This design was run with modified .lib files in place of the original ASAP7 PDK's. Gate delays, capacitances and power were changed (see the excerpt below), so these are not the results of the original ASAP7. The PDK's .lef, .gds and wire RC files are unchanged.

==> src/rtl/cpu_types_pkg.sv <==
// Shared CPU types: instruction word, default icache address layout and
// the icache controller state encoding.
package cpu_types_pkg;

    localparam int WORD_W = 32;

    typedef logic [WORD_W-1:0] word_t;

    // Address layout for the default 16-frame instruction cache.
    localparam int ICACHE_NSETS = 16;
    localparam int ICACHE_IDX_W = 4;
    localparam int ICACHE_TAG_W = WORD_W - 2 - ICACHE_IDX_W;

    typedef struct packed {
        logic [ICACHE_TAG_W-1:0] tag;
        logic [ICACHE_IDX_W-1:0] idx;
        logic [1:0]              bytoff;
    } icachef_t;

    typedef enum logic {
        IDLE  = 1'b0,
        FETCH = 1'b1
    } icache_state_t;

endpackage

==> src/rtl/icache_stats.sv <==
// Hit / miss event counters for the instruction cache. Both wrap at 2^32,
// are cleared only by RST and do not react to cache flushes.
module icache_stats
    import cpu_types_pkg::*;
(
    input  logic  CLK,
    input  logic  RST,
    input  logic  hit_inc,
    input  logic  miss_inc,
    output word_t hit_count,
    output word_t miss_count
);

    // Count lookup hits and miss-to-fetch transitions.
    always_ff @(posedge CLK or posedge RST) begin
        if (RST) begin
            hit_count  <= '0;
            miss_count <= '0;
        end else begin
            if (hit_inc)  hit_count  <= hit_count + 32'd1;
            if (miss_inc) miss_count <= miss_count + 32'd1;
        end
    end

endmodule

==> src/rtl/icache.sv <==
// Direct-mapped, one-word-per-frame instruction cache with a zero-latency
// hit path and a blocking single-word refill from memory.
// Optional feature macro: ICACHE_STATS_EN adds hit_count / miss_count.
//
// Memory handshake: while iREN=1 the request (iaddr) is held stable; the
// cycle in which iwait=0 is the single cycle in which iload carries the
// requested word, and the request is dropped on the following edge.
// Datapath side: ihit=1 marks the cycle in which imemload is valid.
module icache
    import cpu_types_pkg::*;
#(
    parameter int NSETS = 16,
    parameter int TAG_W = 32 - 2 - $clog2(NSETS)
) (
    input  logic          CLK,
    input  logic          RST,
    input  logic          imemREN,
    input  word_t         imemaddr,
    input  logic          flush,
    output logic          ihit,
    output word_t         imemload,
    output logic          iREN,
    output word_t         iaddr,
    input  logic          iwait,
    input  word_t         iload,
    output icache_state_t dbg_state
`ifdef ICACHE_STATS_EN
    ,
    output word_t         hit_count,
    output word_t         miss_count
`endif
);

    localparam int IDX_W = $clog2(NSETS);

    icache_state_t state_q, state_d;
    word_t         miss_addr_q;
    logic          flushed_q;
    logic [NSETS-1:0] valid_q;
    logic [TAG_W-1:0] tag_q [NSETS];
    word_t            data_q [NSETS];

    logic [IDX_W-1:0] req_idx, fill_idx;
    logic [TAG_W-1:0] req_tag, fill_tag;
    logic             lookup_hit;
    logic             miss_start;
    logic             fill;

    assign req_idx  = imemaddr[IDX_W+1:2];
    assign req_tag  = imemaddr[31:32-TAG_W];
    assign fill_idx = miss_addr_q[IDX_W+1:2];
    assign fill_tag = miss_addr_q[31:32-TAG_W];

    assign lookup_hit = valid_q[req_idx] && (tag_q[req_idx] == req_tag);
    assign dbg_state  = state_q;

    // Next-state and output decode; a flush in IDLE suppresses the hit.
    always_comb begin
        state_d    = state_q;
        ihit       = 1'b0;
        imemload   = data_q[req_idx];
        iREN       = 1'b0;
        iaddr      = '0;
        miss_start = 1'b0;
        fill       = 1'b0;
        case (state_q)
            IDLE: begin
                ihit = imemREN && lookup_hit && !flush;
                if (imemREN && !ihit) begin
                    miss_start = 1'b1;
                    state_d    = FETCH;
                end
            end
            FETCH: begin
                iREN  = 1'b1;
                iaddr = miss_addr_q;
                if (!iwait) begin
                    fill    = 1'b1;
                    state_d = IDLE;
                end
            end
            default: state_d = IDLE;
        endcase
    end

    // Controller state, miss address, valid bits and pending-flush marker.
    always_ff @(posedge CLK or posedge RST) begin
        if (RST) begin
            state_q     <= IDLE;
            miss_addr_q <= '0;
            flushed_q   <= 1'b0;
            valid_q     <= '0;
        end else begin
            state_q <= state_d;
            if (miss_start) miss_addr_q <= {imemaddr[31:2], 2'b00};
            // A flush seen at any point of a refill keeps that frame invalid.
            if (miss_start || fill)
                flushed_q <= 1'b0;
            else if (state_q == FETCH && flush)
                flushed_q <= 1'b1;
            if (flush)
                valid_q <= '0;
            else if (fill && !flushed_q)
                valid_q[fill_idx] <= 1'b1;
        end
    end

    // Frame payload; not reset because valid bits gate its use.
    always_ff @(posedge CLK) begin
        if (fill) begin
            data_q[fill_idx] <= iload;
            tag_q[fill_idx]  <= fill_tag;
        end
    end

`ifdef ICACHE_STATS_EN
    icache_stats u_stats (
        .CLK        (CLK),
        .RST        (RST),
        .hit_inc    (ihit),
        .miss_inc   (miss_start),
        .hit_count  (hit_count),
        .miss_count (miss_count)
    );
`endif

endmodule

==> config.mk <==
export PLATFORM = asap7
export DESIGN_NAME = icache
export DESIGN_NICKNAME = d
export VERILOG_FILES = /design/src/rtl/cpu_types_pkg.sv /design/src/rtl/icache_stats.sv /design/src/rtl/icache.sv
export SDC_FILE = /design/constraint.sdc
export NUM_CORES = 1
export LEC_CHECK = 0
export ABC_CLOCK_PERIOD_IN_PS = 390
export BC_NLDM_LIB_FILES = /design/modified/asap7sc7p5t_AO_RVT_FF_nldm_211120.lib /design/modified/asap7sc7p5t_INVBUF_RVT_FF_nldm_220122.lib /design/modified/asap7sc7p5t_OA_RVT_FF_nldm_211120.lib /design/modified/asap7sc7p5t_SIMPLE_RVT_FF_nldm_211120.lib /design/modified/asap7sc7p5t_SEQ_RVT_FF_nldm_220123.lib
export BUFFER_PORTS_ARGS = -buffer_cell BUFx2_ASAP7_75t_R
export CORE_MARGIN = 1.2
export CORE_UTILIZATION = 25
export CORNER = BC
export CTS_CLUSTER_DIAMETER = 40
export CTS_CLUSTER_SIZE = 14
export DETAILED_ROUTE_END_ITERATION = 10
export GPL_ROUTABILITY_DRIVEN = 0
export PLACE_DENSITY_LB_ADDON = 0.15
export SETUP_SLACK_MARGIN = 50.0
export SYNTH_ARGS = -nofsm -noshare
export SYNTH_HDL_FRONTEND = slang
export SYNTH_SLANG_ARGS = --single-unit
==> constraint.sdc <==
# times in ps, capacitances in fF
create_clock -name CLK -period 390 [get_ports CLK]
set_clock_uncertainty 20 [all_clocks]
set_input_delay 39 -clock CLK [delete_from_list [all_inputs] [get_ports CLK]]
set_output_delay 39 -clock CLK [all_outputs]
set_load 3 [all_outputs]
==> asap7_excerpts/config.mk <==
# From asap7/config.mk (excerpt)
# A value set with ?= is a default, which the design's own settings replace.
export DONT_USE_CELLS          = *x1p*_ASAP7* *xp*_ASAP7*
export DONT_USE_CELLS          += SDF* ICG*
export MIN_ROUTING_LAYER       ?= M2
export MIN_CLK_ROUTING_LAYER   ?= M4
export MAX_ROUTING_LAYER       ?= M7
==> asap7_excerpts/tech.lef <==
# From asap7/lef/asap7_tech_1x_201209.lef (excerpt)
LAYER M2
  TYPE ROUTING ;
  DIRECTION HORIZONTAL ;
  WIDTH 0.018 ;
  PITCH 0.045 0.036 ;
END M2
LAYER M3
  TYPE ROUTING ;
  DIRECTION VERTICAL ;
  PITCH 0.036 ;
  WIDTH 0.018 ;
END M3
LAYER M4
  TYPE ROUTING ;
  DIRECTION HORIZONTAL ;
  PITCH 0.048 ;
  WIDTH 0.024 ;
END M4
LAYER M5
  TYPE ROUTING ;
  DIRECTION VERTICAL ;
  PITCH 0.048 ;
  WIDTH 0.024 ;
END M5
LAYER M6
  TYPE ROUTING ;
  DIRECTION HORIZONTAL ;
  PITCH 0.064 ;
  WIDTH 0.032 ;
END M6
LAYER M7
  TYPE ROUTING ;
  DIRECTION VERTICAL ;
  PITCH 0.064 ;
  WIDTH 0.032 ;
  TYPE ROUTING ;
  DIRECTION VERTICAL ;
END M7
# From asap7/lef/asap7sc7p5t_28_R_1x_220121a.lef (excerpt)
SITE asap7sc7p5t
  CLASS CORE ;
  SIZE 0.054 BY 0.270 ;
END asap7sc7p5t
==> asap7_excerpts/setRC.tcl <==
# From asap7/setRC.tcl (excerpt)
# Resistance in kohm and capacitance in fF, per um of wire. Final timing uses extracted values instead.
set_layer_rc -layer M2 -resistance 4.62311E-02 -capacitance 1.84542E-01
set_layer_rc -layer M3 -resistance 3.63251E-02 -capacitance 1.53955E-01
set_layer_rc -layer M4 -resistance 2.03083E-02 -capacitance 1.89434E-01
set_layer_rc -layer M5 -resistance 1.93005E-02 -capacitance 1.71593E-01
set_layer_rc -layer M6 -resistance 1.18619E-02 -capacitance 1.76146E-01
set_layer_rc -layer M7 -resistance 1.25311E-02 -capacitance 1.47030E-01
set_wire_rc -signal -resistance 3.23151E-02 -capacitance 1.73323E-01
set_wire_rc -clock -resistance 5.13971E-02 -capacitance 1.44549E-01
==> asap7_excerpts/modified/cells.lib <==
/* modified .lib: these are not the original PDK's values */
/* An excerpt, not the whole library; the values are the modified ones that the flow read. Cells:
   for some kinds of gate, the type with the most instances after synthesis (run 1). Some cells of
   the worst setup path after layout (run 1) are included. Delay tables are given for some arcs of
   that path, cut to the rows and columns near its slews and loads. Where several tables fit an
   arc's edges, the slowest sets its delay; tables that set no delay on this path are left out.
   Further tables are examples, with their first few index points only. All files have the units and
   conditions of the first. Other cells, attributes and tables are omitted. */
/* /design/modified/asap7sc7p5t_AO_RVT_FF_nldm_211120.lib (modified) */
library (asap7sc7p5t_AO_RVT_FF_nldm_211120) {
  delay_model : table_lookup;
  capacitive_load_unit (1,ff);
  leakage_power_unit : "1pW";
  time_unit : "1ps";
  voltage_unit : "1V";
  nom_voltage : 0.77;
  lu_table_template (delay_template_7x7_x1) {
    variable_1 : input_net_transition;
    variable_2 : total_output_net_capacitance;
  }
  power_lut_template (power_template_7x7_x1) {
    variable_1 : input_transition_time;
    variable_2 : total_output_net_capacitance;
  }
  cell (AO21x1_ASAP7_75t_R) {
    area : 0.08748;
    leakage_power () {
      value : 106.62;
    }
    pin (Y) {
      direction : output;
      function : "(A1 * A2) + (B)";
      max_capacitance : 46.08;
      timing () {
        related_pin : "B";
        timing_sense : positive_unate;
        timing_type : combinational;
        when : "(!A1 * A2)";
        cell_fall (delay_template_7x7_x1) {
          index_1 ("5, 10");
          index_2 ("1.44, 2.88");
          values ( \
            "11.3315, 13.8345", \
            "12.0684, 14.564" \
          );
        }
      }
      internal_power () {
        related_pin : "B";
        when : "(!A1 * !A2)";
        rise_power (power_template_7x7_x1) {
          index_1 ("5, 10, 20");
          index_2 ("0.72, 1.44");
          values ( \
            "0.163178, 0.170854", \
            "0.155342, 0.161659", \
            "0.150755, 0.156481" \
          );
        }
      }
    }
    pin (A1) {
      direction : input;
      capacitance : 0.496006;
      rise_capacitance : 0.496006;
      fall_capacitance : 0.489278;
    }
    pin (A2) {
      direction : input;
      capacitance : 0.507338;
      rise_capacitance : 0.507338;
      fall_capacitance : 0.507201;
    }
    pin (B) {
      direction : input;
      capacitance : 0.50757;
      rise_capacitance : 0.501454;
      fall_capacitance : 0.50757;
    }
  }
}
/* /design/modified/asap7sc7p5t_INVBUF_RVT_FF_nldm_220122.lib (modified) */
library (asap7sc7p5t_INVBUF_RVT_FF_nldm_211120) {
  lu_table_template (delay_template_7x7_x1) {
    variable_1 : input_net_transition;
    variable_2 : total_output_net_capacitance;
  }
  power_lut_template (power_template_7x7_x1) {
    variable_1 : input_transition_time;
    variable_2 : total_output_net_capacitance;
  }
  cell (BUFx2_ASAP7_75t_R) {
    area : 0.0729;
    leakage_power () {
      value : 103.505;
    }
    pin (Y) {
      direction : output;
      function : "A";
      max_capacitance : 92.16;
      timing () {
        related_pin : "A";
        timing_sense : positive_unate;
        timing_type : combinational;
        cell_fall (delay_template_7x7_x1) {
          index_1 ("10, 20, 40");
          index_2 ("2.88, 5.76");
          values ( \
            "13.6236, 16.6147", \
            "16.0997, 19.093", \
            "19.958, 23.0533" \
          );
        }
      }
      internal_power () {
        related_pin : "A";
        rise_power (power_template_7x7_x1) {
          index_1 ("5, 10");
          index_2 ("1.44, 2.88, 5.76");
          values ( \
            "0.214042, 0.22381, 0.234177", \
            "0.207635, 0.21614, 0.22601" \
          );
        }
      }
    }
    pin (A) {
      direction : input;
      capacitance : 0.455863;
      rise_capacitance : 0.455863;
      fall_capacitance : 0.455598;
    }
  }
  cell (BUFx3_ASAP7_75t_R) {
    area : 0.08748;
    pin (Y) {
      direction : output;
      function : "A";
      max_capacitance : 92.16;
      timing () {
        related_pin : "A";
        timing_sense : positive_unate;
        timing_type : combinational;
        cell_fall (delay_template_7x7_x1) {
          index_1 ("20, 40, 80");
          index_2 ("11.52, 23.04");
          values ( \
            "20.5466, 27.7219", \
            "24.4392, 31.6485", \
            "29.8756, 37.1403" \
          );
        }
      }
    }
    pin (A) {
      direction : input;
      capacitance : 0.547875;
      rise_capacitance : 0.547759;
      fall_capacitance : 0.547875;
    }
  }
  cell (BUFx4f_ASAP7_75t_R) {
    area : 0.11664;
    pin (Y) {
      direction : output;
      function : "A";
      max_capacitance : 184.32;
      timing () {
        related_pin : "A";
        timing_sense : positive_unate;
        timing_type : combinational;
        cell_fall (delay_template_7x7_x1) {
          index_1 ("10, 20, 40");
          index_2 ("11.52, 23.04, 46.08");
          values ( \
            "16.1677, 21.6772, 32.3914", \
            "18.5626, 24.0399, 34.7806", \
            "22.3729, 27.9657, 38.683" \
          );
        }
      }
    }
    pin (A) {
      direction : input;
      capacitance : 0.861061;
      rise_capacitance : 0.861061;
      fall_capacitance : 0.860618;
    }
  }
  cell (INVx1_ASAP7_75t_R) {
    area : 0.04374;
    leakage_power () {
      value : 58.7092;
    }
    pin (Y) {
      direction : output;
      function : "!A";
      max_capacitance : 46.08;
      timing () {
        related_pin : "A";
        timing_sense : negative_unate;
        timing_type : combinational;
        cell_rise (delay_template_7x7_x1) {
          index_1 ("5, 10, 20");
          index_2 ("0.72, 1.44");
          values ( \
            "5.76583, 7.9582", \
            "7.40664, 9.8251", \
            "9.7287, 12.9412" \
          );
        }
      }
    }
    pin (A) {
      direction : input;
      capacitance : 0.806785;
      rise_capacitance : 0.80674;
      fall_capacitance : 0.806785;
    }
  }
}
/* /design/modified/asap7sc7p5t_OA_RVT_FF_nldm_211120.lib (modified) */
library (asap7sc7p5t_OA_RVT_FF_nldm_211120) {
  lu_table_template (delay_template_7x7_x1) {
    variable_1 : input_net_transition;
    variable_2 : total_output_net_capacitance;
  }
  cell (OA211x2_ASAP7_75t_R) {
    area : 0.11664;
    leakage_power () {
      value : 204.358;
    }
    pin (Y) {
      direction : output;
      function : "(A1 * B * C) + (A2 * B * C)";
      max_capacitance : 92.16;
      timing () {
        related_pin : "C";
        timing_sense : positive_unate;
        timing_type : combinational;
        when : "(A1 * A2 * B)";
        cell_fall (delay_template_7x7_x1) {
          index_1 ("80, 160, 320");
          index_2 ("1.44, 2.88");
          values ( \
            "40.884, 43.3734", \
            "54.889, 57.6276", \
            "75.8038, 78.885" \
          );
        }
      }
    }
    pin (A1) {
      direction : input;
      capacitance : 0.519519;
      rise_capacitance : 0.515173;
      fall_capacitance : 0.519519;
    }
    pin (A2) {
      direction : input;
      capacitance : 0.547602;
      rise_capacitance : 0.547264;
      fall_capacitance : 0.547602;
    }
    pin (B) {
      direction : input;
      capacitance : 0.419536;
      rise_capacitance : 0.419536;
      fall_capacitance : 0.413079;
    }
    pin (C) {
      direction : input;
      capacitance : 0.429371;
      rise_capacitance : 0.429371;
      fall_capacitance : 0.421576;
    }
  }
}
/* /design/modified/asap7sc7p5t_SIMPLE_RVT_FF_nldm_211120.lib (modified) */
library (asap7sc7p5t_SIMPLE_RVT_FF_nldm_250407) {
  lu_table_template (delay_template_7x7) {
    variable_1 : input_net_transition;
    variable_2 : total_output_net_capacitance;
  }
  cell (AND3x1_ASAP7_75t_R) {
    area : 0.08748;
    cell_leakage_power : 105.106;
    leakage_power () {
      value : 105.106;
    }
    pin (Y) {
      direction : output;
      function : "(A * B * C)";
      max_capacitance : 46.08;
      timing () {
        related_pin : "A";
        timing_sense : positive_unate;
        timing_type : combinational;
        cell_rise (delay_template_7x7) {
          index_1 ("5, 10, 20");
          index_2 ("0.72, 1.44");
          values ( \
            "18.7602, 21.8093", \
            "20.2559, 23.2879", \
            "23.2205, 26.2685" \
          );
        }
      }
    }
    pin (A) {
      direction : input;
      capacitance : 0.692521;
      rise_capacitance : 0.691567;
      fall_capacitance : 0.692521;
    }
    pin (B) {
      direction : input;
      capacitance : 0.649194;
      rise_capacitance : 0.649194;
      fall_capacitance : 0.637353;
    }
    pin (C) {
      direction : input;
      capacitance : 0.684142;
      rise_capacitance : 0.684142;
      fall_capacitance : 0.671487;
    }
  }
  cell (NAND2x1_ASAP7_75t_R) {
    area : 0.08748;
    cell_leakage_power : 127.79;
    leakage_power () {
      value : 127.79;
    }
    pin (Y) {
      direction : output;
      function : "(!A) + (!B)";
      max_capacitance : 46.08;
      timing () {
        related_pin : "A";
        timing_sense : negative_unate;
        timing_type : combinational;
        cell_rise (delay_template_7x7) {
          index_1 ("5, 10");
          index_2 ("0.72, 1.44, 2.88");
          values ( \
            "4.96316, 6.24461, 8.73555", \
            "6.01215, 7.30125, 9.80915" \
          );
        }
      }
    }
    pin (A) {
      direction : input;
      capacitance : 1.19767;
      rise_capacitance : 1.19767;
      fall_capacitance : 1.16029;
    }
    pin (B) {
      direction : input;
      capacitance : 1.19941;
      rise_capacitance : 1.19762;
      fall_capacitance : 1.19941;
    }
  }
  cell (NOR2x1_ASAP7_75t_R) {
    area : 0.08748;
    cell_leakage_power : 53.6713;
    leakage_power () {
      value : 53.6713;
    }
    pin (Y) {
      direction : output;
      function : "(!A * !B)";
      max_capacitance : 46.08;
      timing () {
        related_pin : "A";
        timing_sense : negative_unate;
        timing_type : combinational;
        cell_rise (delay_template_7x7) {
          index_1 ("5, 10, 20");
          index_2 ("0.72, 1.44, 2.88");
          values ( \
            "7.00172, 8.95111, 12.7639", \
            "8.25938, 10.271, 14.1028", \
            "9.87965, 12.278, 16.5358" \
          );
        }
      }
    }
    pin (A) {
      direction : input;
      capacitance : 1.04586;
      rise_capacitance : 1.01064;
      fall_capacitance : 1.04586;
    }
    pin (B) {
      direction : input;
      capacitance : 1.06002;
      rise_capacitance : 1.06002;
      fall_capacitance : 1.05814;
    }
  }
  cell (OR3x1_ASAP7_75t_R) {
    area : 0.08748;
    cell_leakage_power : 109.938;
    leakage_power () {
      value : 109.938;
    }
    pin (Y) {
      direction : output;
      function : "(A) + (B) + (C)";
      max_capacitance : 46.08;
      timing () {
        related_pin : "B";
        timing_sense : positive_unate;
        timing_type : combinational;
        cell_fall (delay_template_7x7) {
          index_1 ("10, 20, 40");
          index_2 ("0.72, 1.44");
          values ( \
            "23.316, 26.2575", \
            "25.846, 28.7851", \
            "29.8856, 32.9214" \
          );
        }
      }
    }
    pin (A) {
      direction : input;
      capacitance : 0.653695;
      rise_capacitance : 0.653695;
      fall_capacitance : 0.652467;
    }
    pin (B) {
      direction : input;
      capacitance : 0.613187;
      rise_capacitance : 0.60146;
      fall_capacitance : 0.613187;
    }
    pin (C) {
      direction : input;
      capacitance : 0.646268;
      rise_capacitance : 0.633163;
      fall_capacitance : 0.646268;
    }
  }
  cell (TIEHIx1_ASAP7_75t_R) {
    area : 0.04374;
    cell_leakage_power : 1.72969;
    leakage_power () {
      value : 1.72969;
    }
    pin (H) {
      direction : output;
      function : "1";
    }
  }
  cell (XNOR2x2_ASAP7_75t_R) {
    area : 0.16038;
    cell_leakage_power : 162.083;
    leakage_power () {
      value : 162.083;
    }
    pin (Y) {
      direction : output;
      function : "(A * B) + (!A * !B)";
      max_capacitance : 92.16;
      timing () {
        related_pin : "A";
        timing_sense : non_unate;
        timing_type : combinational;
        cell_rise (delay_template_7x7) {
          index_1 ("5, 10");
          index_2 ("1.44, 2.88");
          values ( \
            "18.4544, 20.4724", \
            "19.4827, 21.5055" \
          );
        }
      }
    }
    pin (A) {
      direction : input;
      capacitance : 1.00648;
      rise_capacitance : 1.00052;
      fall_capacitance : 1.00648;
    }
    pin (B) {
      direction : input;
      capacitance : 0.943336;
      rise_capacitance : 0.943336;
      fall_capacitance : 0.853942;
    }
  }
}
/* /design/modified/asap7sc7p5t_SEQ_RVT_FF_nldm_220123.lib (modified) */
library (asap7sc7p5t_SEQ_RVT_FF_nldm_220123) {
  lu_table_template (delay_template_7x7) {
    variable_1 : input_net_transition;
    variable_2 : total_output_net_capacitance;
  }
  power_lut_template (passive_power_template_7x1) {
    variable_1 : input_transition_time;
  }
  cell (DFFHQNx1_ASAP7_75t_R) {
    area : 0.2916;
    leakage_power () {
      value : 265.228;
    }
    pin (QN) {
      direction : output;
      function : "IQN";
      max_capacitance : 46.08;
      timing () {
        related_pin : "CLK";
        timing_sense : non_unate;
        timing_type : rising_edge;
        cell_rise (delay_template_7x7) {
          index_1 ("5, 10, 20");
          index_2 ("0.72, 1.44");
          values ( \
            "36.1177, 39.6822", \
            "37.8007, 41.3227", \
            "40.5441, 44.1108" \
          );
        }
      }
    }
    pin (CLK) {
      direction : input;
      capacitance : 0.626412;
      rise_capacitance : 0.620939;
      fall_capacitance : 0.626412;
      internal_power () {
        when : "(!D * !QN)";
        fall_power (passive_power_template_7x1) {
          index_1 ("5, 10, 20");
          values ( \
            "0.927021, 0.919538, 0.912879" \
          );
        }
      }
    }
    pin (D) {
      direction : input;
      capacitance : 0.74562;
      rise_capacitance : 0.74562;
      fall_capacitance : 0.743107;
    }
    ff (IQN,IQNN) {
      clocked_on : "CLK";
      next_state : "!D";
    }
  }
}
# results with the modified .lib
Word level (Yosys, flattened, before mapping)

Memories as Yosys holds them, arrays and structs flattened.
Index checks and enable logic that the tools add are counted.

Order comparisons: 3
Equality and inequality tests: 1
Multiplexer cells: 19
Bitwise operators: 2
Reductions and logical operators: 13

Operators by type and width:

| cell                                                                                | number |
|---|---|
| 16-bit 2-to-1 mux                                                                   | 2 |
| 32-bit 2-to-1 mux                                                                   | 1 |
| 26-bit equality test                                                                | 1 |
| 16-bit bitwise OR                                                                   | 1 |
| 1-bit 2-to-1 mux                                                                    | 13 |
| 4-bit by 5-bit less-than comparator with 1-bit output, second input constant        | 2 |
| 1-bit logical AND                                                                   | 7 |
| 1-bit binary-select mux with 4-bit select                                           | 1 |
| 1-bit demux with 4-bit select                                                       | 1 |
| 4-bit by 1-bit greater-or-equal comparator with 1-bit output, second input constant | 1 |
| 2-bit nonzero test                                                                  | 2 |
| 1-bit zero test                                                                     | 3 |
| 1-bit one-hot mux with 2 select lines                                               | 1 |
| 1-bit logical OR                                                                    | 1 |
| 1-bit NOT                                                                           | 1 |

Register bits after elaboration: 48
RAM bits: 928
Output and inout port bits: 67
Word-level logic and storage cells: 44
Memories: 2

Memories:

| memory | depth | bits a word | read ports | clocked after Yosys merged registers in | write ports | RTL line     | text |
|---|---|---|---|---|---|---|---|
| data_q | 16    | 32          | 1          | 0                                       | 1           | icache.sv:41 | `word_t data_q [NSETS];` |
| tag_q  | 16    | 26          | 1          | 0                                       | 1           | icache.sv:40 | `logic [TAG_W-1:0] tag_q [NSETS];` |

Depth between registers and ports, before layout

Gate-level depths: netlist (run 1).

Depth in word-level cells: 11
Gate-level depth with buffers: 14
Mapped depth without buffers: 9

Least setup slack after synthesis (run 1)

No wires, ideal clock.

Path type: input to output
Start: in imemaddr[2]
End: out ihit
Arrival time: 280.0 ps
Required time: 331.0 ps
Slack: 51.0 ps
Cell stages on the path: 12
Path buffers: 4
Path through: BUFx6f BUFx3 BUFx2 BUFx2 OA211x2 OA33x2 NAND2x1 XNOR2x2 OR4x1 OR5x1 NOR2x1 AND5x2

Word-level cells in the longest chain between the ends: 6
Elaborated cells on any way between the ends: 8
Classes of those cells: eq/ne (1); mux (3); reduce/logical (3); memory (1)

RTL lines:

| item                                                                                        | RTL line     | text |
|---|---|---|
| start, declared                                                                             | icache.sv:18 | `input word_t imemaddr,` |
| memory read 16 x 26 bit / 1-bit binary-select mux with 4-bit select (equally long branches) | -            |  |
| 26-bit equality test / 1-bit 2-to-1 mux (equally long branches)                             | icache.sv:54 | `assign lookup_hit = valid_q[req_idx] && (tag_q[req_idx] == req_tag);` |
| 1-bit logical AND *                                                                         | icache.sv:54 |  |
| 1-bit logical AND * (2 in a row)                                                            | icache.sv:68 | `ihit = imemREN && lookup_hit && !flush;` |
| 1-bit 2-to-1 mux *                                                                          | icache.sv:66 | `case (state_q)` |
| end, declared                                                                               | icache.sv:20 | `output logic ihit,` |

Mark *: on every way between the ends. The rest lies on a longest branch, timed or not. The select of a mux whose other input is x is not followed.

Final worst setup path (run 1)

Start: in imemaddr[3]
End: out imemload[7]

Word-level cells in the longest chain between the ends: 1

RTL lines:

| item                    | RTL line     | text |
|---|---|---|
| memory read 16 x 32 bit | -            |  |
| end, declared           | icache.sv:21 | `output word_t imemload,` |

No other way between the ends.

Use of the excerpt's cells after synthesis (run 1)

Cells by type:

| cell                          | number | total area (µm²) |
|---|---|---|
| DFFHQNx1                      | 928    | 270.605 |
| AO21x1                        | 772    | 67.535 |
| BUFx2                         | 547    | 39.876 |
| AND3x1                        | 455    | 39.803 |
| NAND2x1                       | 424    | 37.092 |
| NOR2x1                        | 402    | 35.167 |
| INVx1                         | 379    | 16.577 |
| OA211x2                       | 338    | 39.424 |
| OR3x1                         | 111    | 9.710 |
| BUFx3                         | 16     | 1.400 |
| XNOR2x2                       | 15     | 2.406 |
| BUFx4f                        | 5      | 0.583 |
| TIEHIx1                       | 1      | 0.044 |
| types not in the excerpt (27) | 1032   | 125.213 |
| total                         | 5425   | 685.435 |

Cell delays on the worst setup path of the routed design (run 1)

Loads are pin plus wire capacitance. Wire resistance can move a delay away from a plain table lookup.

Path type: input to output
Input arrival: 39.0 ps

Arc by arc:

| cell    | pins   | edges        | wire delay to the input (ps) | slew at the input (ps) | output load (fF) | cell delay (ps) | output arrival (ps) |
|---|---|---|---|---|---|---|---|
| BUFx8   | A to Y | fall to fall | 0.1                          | 0.2                    | 24.82            | 14.0            | 53.0 |
| BUFx3   | A to Y | fall to fall | 16.1                         | 52.9                   | 12.23            | 23.3            | 92.5 |
| BUFx4f  | A to Y | fall to fall | 5.9                          | 28.2                   | 17.66            | 22.0            | 120.3 |
| BUFx8   | A to Y | fall to fall | 2.6                          | 23.4                   | 74.08            | 23.2            | 146.1 |
| OA211x2 | C to Y | fall to fall | 82.1                         | 258.8                  | 0.99             | 66.9            | 295.0 |
| OR3x1   | B to Y | fall to fall | 0.1                          | 13.4                   | 0.50             | 23.3            | 318.4 |
| OA211x2 | B to Y | fall to fall | 0.0                          | 11.0                   | 0.59             | 20.6            | 339.0 |
| AO21x1  | B to Y | fall to fall | 0.0                          | 8.8                    | 2.36             | 13.2            | 352.3 |
| BUFx2   | A to Y | fall to fall | 0.7                          | 11.9                   | 3.17             | 14.2            | 367.2 |

Arrival time: 367.6 ps
Required time: 331.0 ps
Slack: -36.6 ps

# results with the modified .lib
==> flow_metrics.py, run 1 <==
metrics = {
    "run_status": {
        "status": "finished, violations left",
        "violations": "setup timing",
    },
    "finish": {
        "syn2layout_area_growth_pct": 9.31,
        "final_common_cell": "DFFHQNx1",
        "finalNetCount": 5645,
        "drive_gt1_share_pct": 27.6,
        "num_antenna_cells": 0,
        "mostFrequentLayoutCells": "DFFHQNx1 (928), AO21x1 (772), AND3x1 (452)",
    },
    "timing": {
        "max_freq_mhz": 2340,
        "setup-tns-final_ps": -127,
        "maxSlewViolCount": 0,
        "setup_viol": 6,
        "relSlewSlack_pct": 17.5,
        "hold_violations": 0,
        "period_share_pct": 109,
        "min_period_ps": 427,
        "rsz0062_at_grt": "yes",
        "tightest_slew_ps": 264,
        "worst_slack_ps": -36.6,
    },
    "yosys": {
        "ys_warn_count": 1,
        "syn_area_per_cell_um2": 0.126,
        "synth_async_sr_flop_share_pct": 4.92,
        "synth_top_area_cell": "DFFHQNx1",
        "syn_inst": 5425,
        "netlist_area_um2": 685,
        "post_synth_num_cell_types": 40,
        "yosysSeqAreaShare_pct": 42.1,
        "ys.flop_type": "DFFHQNx1",
        "synth_area_leaders": "DFFHQNx1 (39%), AO21x1 (9.9%), AOI21x1 (6.0%)",
        "synth_top_area_share_pct": 39.5,
        "synth-seq-cells": 976,
    },
    "power_and_ir_drop": {
        "power.density_mw_per_mm2": 25300,
        "finalPower_mw": 18.9,
        "ir_drop_uv": 7890,
        "leakage_nw": 735,
    },
    "routing": {
        "ant_nets": 0,
        "drt_first_pass_iters": 5,
        "drc": 0,
        "wl_mm": 21.5,
        "num_vias": 49541,
        "wl_per_cell_um": 3.49,
        "drt_iter0_markers": 990,
        "viasPerCell": 8.02,
    },
    "worst_setup_path": {
        "crit_type": "in2out",
        "crit_fanout": 78,
        "crit_start": "imemaddr[3]",
        "r2r-start": "dbg_state$_DFF_PP0_",
        "reg2reg_to": "tag_q[5][1]$_DFFE_PP_",
        "critPathCaptureType": "output port",
        "r2r_slack_ps": 60,
        "r2r_cells": 5,
        "arrival_ps": 368,
        "worstPathRequired_ps": 331,
        "start_kind": "input port",
    },
    "die": {
        "std_cell_rows": 193,
        "die_x_um": 54.8,
        "ios": 136,
        "fp.coreArea_mm2": 0.00272,
        "initial_core_util_pct": 25.2,
        "floorplan.die.height_um": 54.8,
        "dieArea_mm2": 0.00300,
    },
    "hold_path": {
        "hold_path_class": "reg2reg",
        "min_to": "tag_q[12][18]$_DFFE_PP_",
        "hold_depth": 1,
        "worstHoldStart": "tag_q[12][18]$_DFFE_PP_",
    },
    "cts": {
        "cts_tree": "built",
        "numCtsBuffers": 79,
        "cts_max_path_buffers": 3,
        "worstSkewPairLatency_ps": 62,
        "htree_levels": 3,
        "cts_root_buf": "BUFx16f",
        "cts.clk_slew.worst_paths_ps": 9,
        "clock-sinks": 976,
    },
    "global_routing": {
        "grt.busiest_layer": "M2",
        "gr-total-overflow": 0,
        "m4_usage_pct": 1.15,
        "track_usage_pct": 8.30,
        "grt_pass1_vias": 42843,
        "grt_max_degree": 105,
        "grt_pass1_wl_mm": 29.9,
        "use_m3_pct": 17.0,
        "grt_use_m2_pct": 20.8,
    },
    "placed_design": {
        "dp_hpwl_mm": 12.8,
        "portBuffers": 131,
    },
    "job": {
        "maxCapViolCount": 0,
    },
}
[power breakdown]
group	total, mW	switching [mW]	internal (mW)
combinational	5.00	2.04	2.95
sequential	9.72	1.12	8.60
clock	4.22	1.62	2.59
total	18.9	4.79	14.1
[synthesized netlist by cell type, drive strengths merged (10+ instances only)]
master       n
OR3        111
NAND2      424
INV        381
AND3       455
AND2       317
DFFASRHQN   48
AOI22       41
OAI21       16
AO21       772
OA211      338
OA33        10
OR2         10
OR4         19
DFFHQN     928
NOR2       402
AOI21      352
AO22        30
XNOR2       15
OA21       126
BUF        572
[sequential cells by signal, summed over array words and instances (netlist names)]
register / count
data_q: 512
dbg_state: 1
flushed_q: 1
miss_addr_q: 30
tag_q: 416
valid_q: 16
[metrics by stage]
step,cells,utilization (%),area [um^2],hold WS [ps],setup WS [ps]
final,6177,27.5,749,13.1,-36.6
after global routing,6177,27.5,749,7.60,-22.0
after CTS,6173,27.5,748,0.148,-27.7
after detailed placement,5794,25.4,692,13.0,0.216
after global placement,5794,25.4,692,12.8,-5.42
after floorplan,5473,-,688,12.1,51.0
[kinds of logic (layout without fill, tap and decap cells)]
group | count (synthesis) | count (layout) | share of synthesized area [%]
AND/OR/NAND/NOR | 1765 | 1765 | 22.7
AO/OA/AOI/OAI | 1712 | 1712 | 26.1
flip-flops | 976 | 976 | 42.1
buffers and inverters | 953 | 1076 | 8.63
XOR/XNOR | 17 | 17 | 0.398
other | 2 | 50 | 0.0128
[worst max path at each step]
stage,end,slack (ps),cells past startpoint
2_1_floorplan,ihit,51,12
3_3_place_gp,ihit,-5,11
3_5_place_dp,ihit,0.2,11
4_1_cts,ihit,-28,10
5_1_grt,ihit,-22,10
6_report,imemload[7],-37,9
[layer usage]
layer / part of all wire, % / wire length, um
M5: 1.9 / 402
M6: 0 / 0
M4: 4.9 / 1050
M3: 48 / 10400
M7: 0 / 0
M2: 45 / 9640
[worst max-delay path, stage by stage]
cell	delay (ps)
BUFx8	14
BUFx3	23
BUFx4f	22
BUFx8	23
OA211x2	67
OR3x1	23
OA211x2	21
AO21x1	13
BUFx2	14
[cell type report]
type | count | area [um^2]
tie cells | 50 | 2.19
clock inverters | 6 | 0.846
fillers | 12226 | 1970
clock buffers | 95 | 35.4
repair buffers | 594 | 49.9
well taps | 581 | 16.9
inverters | 381 | 16.8
flip-flops and latches | 976 | 289
multi-input cells | 3494 | 338
[timing repair]
item,in CTS,in global routing
setup endpoints to repair,9,52
resized for setup,5,10
hold endpoints to repair,577,0
cloned,0,0
setup buffers,2,3
pin swaps,8,25
hold buffers,276,0
No activity file was read; power rests on OpenSTA's default activity.
==> inputs of run 2 (changes only) <==
- ABC_AREA: not set -> 1
# results with the modified .lib
==> run 2 against run 1 <==
The flow now finishes without violations. Sequential cell count unchanged. Hold slack improved by 0.44 ps. Sequential share of layout area decreased by 0.49 points. Clock power about the same. Combinational power increased by 15%. Synthesized cell count decreased by 2.5%. Utilization increased by 0.55 points. Sequential power increased by 6%.
==> flow_metrics.py, run 2 <==
metrics = {
    "run_status": {
        "status": "finished clean",
    },
    "finish": {
        "syn2layout_area_growth_pct": 11.2,
        "fin_area_um2": 759,
        "top_register": "data_q",
        "drive_gt1_share_pct": 19.6,
        "largest_reg_flops": 512,
        "largestRegisters": "data_q (512), tag_q (416), miss_addr_q (30)",
        "mostFrequentLayoutCells": "AO21x1 (1366), DFFHQNx1 (928), NOR2x1 (796)",
        "finalNetCount": 5660,
        "layout.cells.non_filler": 6188,
        "num_antenna_cells": 0,
        "final_common_cell": "AO21x1",
        "final_util_pct": 28.1,
    },
    "cts": {
        "cts_tree": "built",
        "worstSkewPairLatency_ps": 61,
        "cts_max_path_buffers": 3,
        "clock-sinks": 976,
        "cts.clk_slew.worst_paths_ps": 9,
        "htree_levels": 3,
        "cts_root_buf": "BUFx16f",
        "numCtsBuffers": 79,
    },
    "power_and_ir_drop": {
        "power.density_mw_per_mm2": 26600,
        "p_sw_share_pct": 25.3,
        "p_clk_share_pct": 20.8,
        "p_int_mw": 15.1,
        "pwr-share-comb_pct": 28.4,
        "p_sw_mw": 5.10,
        "ir_drop_uv": 5660,
        "p_seq_share_pct": 50.8,
        "leakage_nw": 673,
        "finalPower_mw": 20.2,
    },
    "global_routing": {
        "gr-total-overflow": 0,
        "track_usage_pct": 7.47,
        "grt_pass1_vias": 41895,
        "grt_max_degree": 93,
        "grt_pass1_wl_mm": 27.2,
    },
    "yosys": {
        "yosysMostFrequentCell": "AO21x1",
        "yosysSeqAreaShare_pct": 42.3,
        "synth_top_area_share_pct": 39.6,
        "netlist_area_um2": 683,
        "synth-seq-cells": 976,
        "ys_warn_count": 1,
        "syn_area_per_cell_um2": 0.129,
        "ys.flop_type": "DFFHQNx1",
        "synth_common_cells": "AO21x1 (1366), DFFHQNx1 (928), NOR2x1 (796)",
        "post_synth_num_cell_types": 30,
        "synth_top_area_cell": "DFFHQNx1",
        "synth_async_sr_flop_share_pct": 4.92,
        "synth_area_leaders": "DFFHQNx1 (40%), AO21x1 (18%), NOR2x1 (10%)",
        "syn_inst": 5292,
    },
    "timing": {
        "maxSlewViolCount": 0,
        "relSlewSlack_pct": 35.6,
        "tightest_slew_ps": 206,
        "rsz0062_at_grt": "yes",
        "hold_violations": 0,
        "hold_slack_ps": 13.6,
        "setup-tns-final_ps": 0,
        "period_share_pct": 85.0,
        "setup_viol": 0,
        "worst_slack_ps": 58.4,
        "max_freq_mhz": 3020,
        "min_period_ps": 332,
    },
    "routing": {
        "num_vias": 47039,
        "wl_mm": 19.3,
        "viasPerCell": 7.60,
        "wl_per_cell_um": 3.12,
        "drt_first_pass_iters": 4,
        "drc": 0,
        "drt_iter0_markers": 636,
        "ant_nets": 0,
    },
    "worst_setup_path": {
        "arrival_ps": 273,
        "reg2reg_to": "data_q[7][0]$_DFFE_PP_",
        "crit_type": "in2out",
        "slowest_stage": "AO21x1",
        "start_kind": "input port",
        "crit_chain": "BUFx16f, BUFx12f, BUFx6f, AO21x1, AO21x1, AO21x1, AO21x1, OAI21x1, BUFx2",
        "critPathCaptureType": "output port",
        "r2r-start": "miss_addr_q[5]$_DFFE_PP0P_",
        "r2r_cells": 6,
        "cpPeakStageDelay_ps": 27,
        "crit_buf_inv": 4,
        "crit_family": "buffers and inverters",
        "worstPathRequired_ps": 331,
        "crit_top_cell": "AO21x1",
        "crit_fanout": 76,
        "r2r_slack_ps": 85,
    },
    "die": {
        "ios": 136,
        "fp.coreArea_mm2": 0.00270,
        "initial_core_util_pct": 25.2,
        "dieArea_mm2": 0.00299,
        "die_x_um": 54.7,
        "floorplan.die.height_um": 54.7,
        "std_cell_rows": 192,
    },
    "placed_design": {
        "dp.cells": 5724,
        "portBuffers": 131,
        "place_area_um2": 692,
        "pre_cts_ws_ps": -15.5,
        "dp_hpwl_mm": 11.3,
    },
    "hold_path": {
        "hold_path_class": "in2reg",
        "hold_depth": 6,
        "min_to": "data_q[0][27]$_DFFE_PP_",
        "worstHoldStart": "iload[27]",
    },
    "job": {
        "maxCapViolCount": 0,
    },
}
## run 2: routing by layer
| layer | part of all wire (%) | routed length [um] | vias up | global-route usage [%] |
|---|---|---|---|---|
| M5 | 1.6 | 308 | 2 | 0.990 |
| M7 | 0 | 0 | - | 0 |
| M3 | 48 | 9220 | 1465 | 15.1 |
| M1 | - | - | 18035 | - |
| M2 | 47 | 8980 | 27344 | 19.0 |
| M6 | 0.010 | 2 | 0 | 0 |
| M4 | 4.0 | 780 | 193 | 1.13 |
## run 2: timing repair
action,4_1_cts,5_1_grt
gates cloned,2,10
setup endpoints to repair,24,56
hold buffers,333,0
resized for setup,19,34
pin swaps,1,6
setup buffers,5,14
endpoints found under the hold margin,568,0
## run 2: logic make-up (layout without fill, tap and decap cells)
group	after synthesis	in the layout	share of synthesized area (%)
compound gates	2127	2127	30.1
simple gates	1554	1554	20.8
flops	976	976	42.3
buf+inv	633	903	6.74
other cells	2	50	0.0128
## run 2: final cells by class
class,instances,area [um^2]
Clock inverter,6,0.831
Fill cell,12207,1950
Timing Repair inverter,2,0.335
Tie cell,50,2.19
Inverter,139,6.66
Timing Repair Buffer,662,58.5
Multi-Input combinational cell,3681,349
Tap cell,578,16.9
Clock buffer,94,35.3
Sequential cell,976,289
## run 2: worst max path at each step
stage / startpoint / end / slack [ps] / depth (start not counted)
after global routing: imemaddr[3] / ihit / 48 / 16
after global placement: imemaddr[2] / miss_addr_q[6]$_DFFE_PP0P_ / -19 / 18
after floorplan: imemaddr[2] / imemload[16] / 150 / 11
after CTS: imemaddr[2] / ihit / 30 / 15
after detailed placement: imemaddr[2] / miss_addr_q[28]$_DFFE_PP0P_ / -16 / 18
final: imemaddr[2] / imemload[21] / 58 / 9
## run 2: power groups by stage
stage               Combinational [mW]  Clock (mW)  Sequential, mW
global placement                  5.54           0            10.4
detailed placement                5.56           0            10.4
finish                            5.74        4.21            10.3
global route                      6.01        4.38            10.4
CTS                               5.74        4.26            10.3
floorplan                         5.16           0            10.3
## run 2: worst register-to-register path: stages (launching register included)
cell	delay [ps]
DFFASRHQNx1	62
INVx1	28
NOR2x1	32
AND2x2	37
NAND2x2	31
BUFx6f	40
OA21x2	42
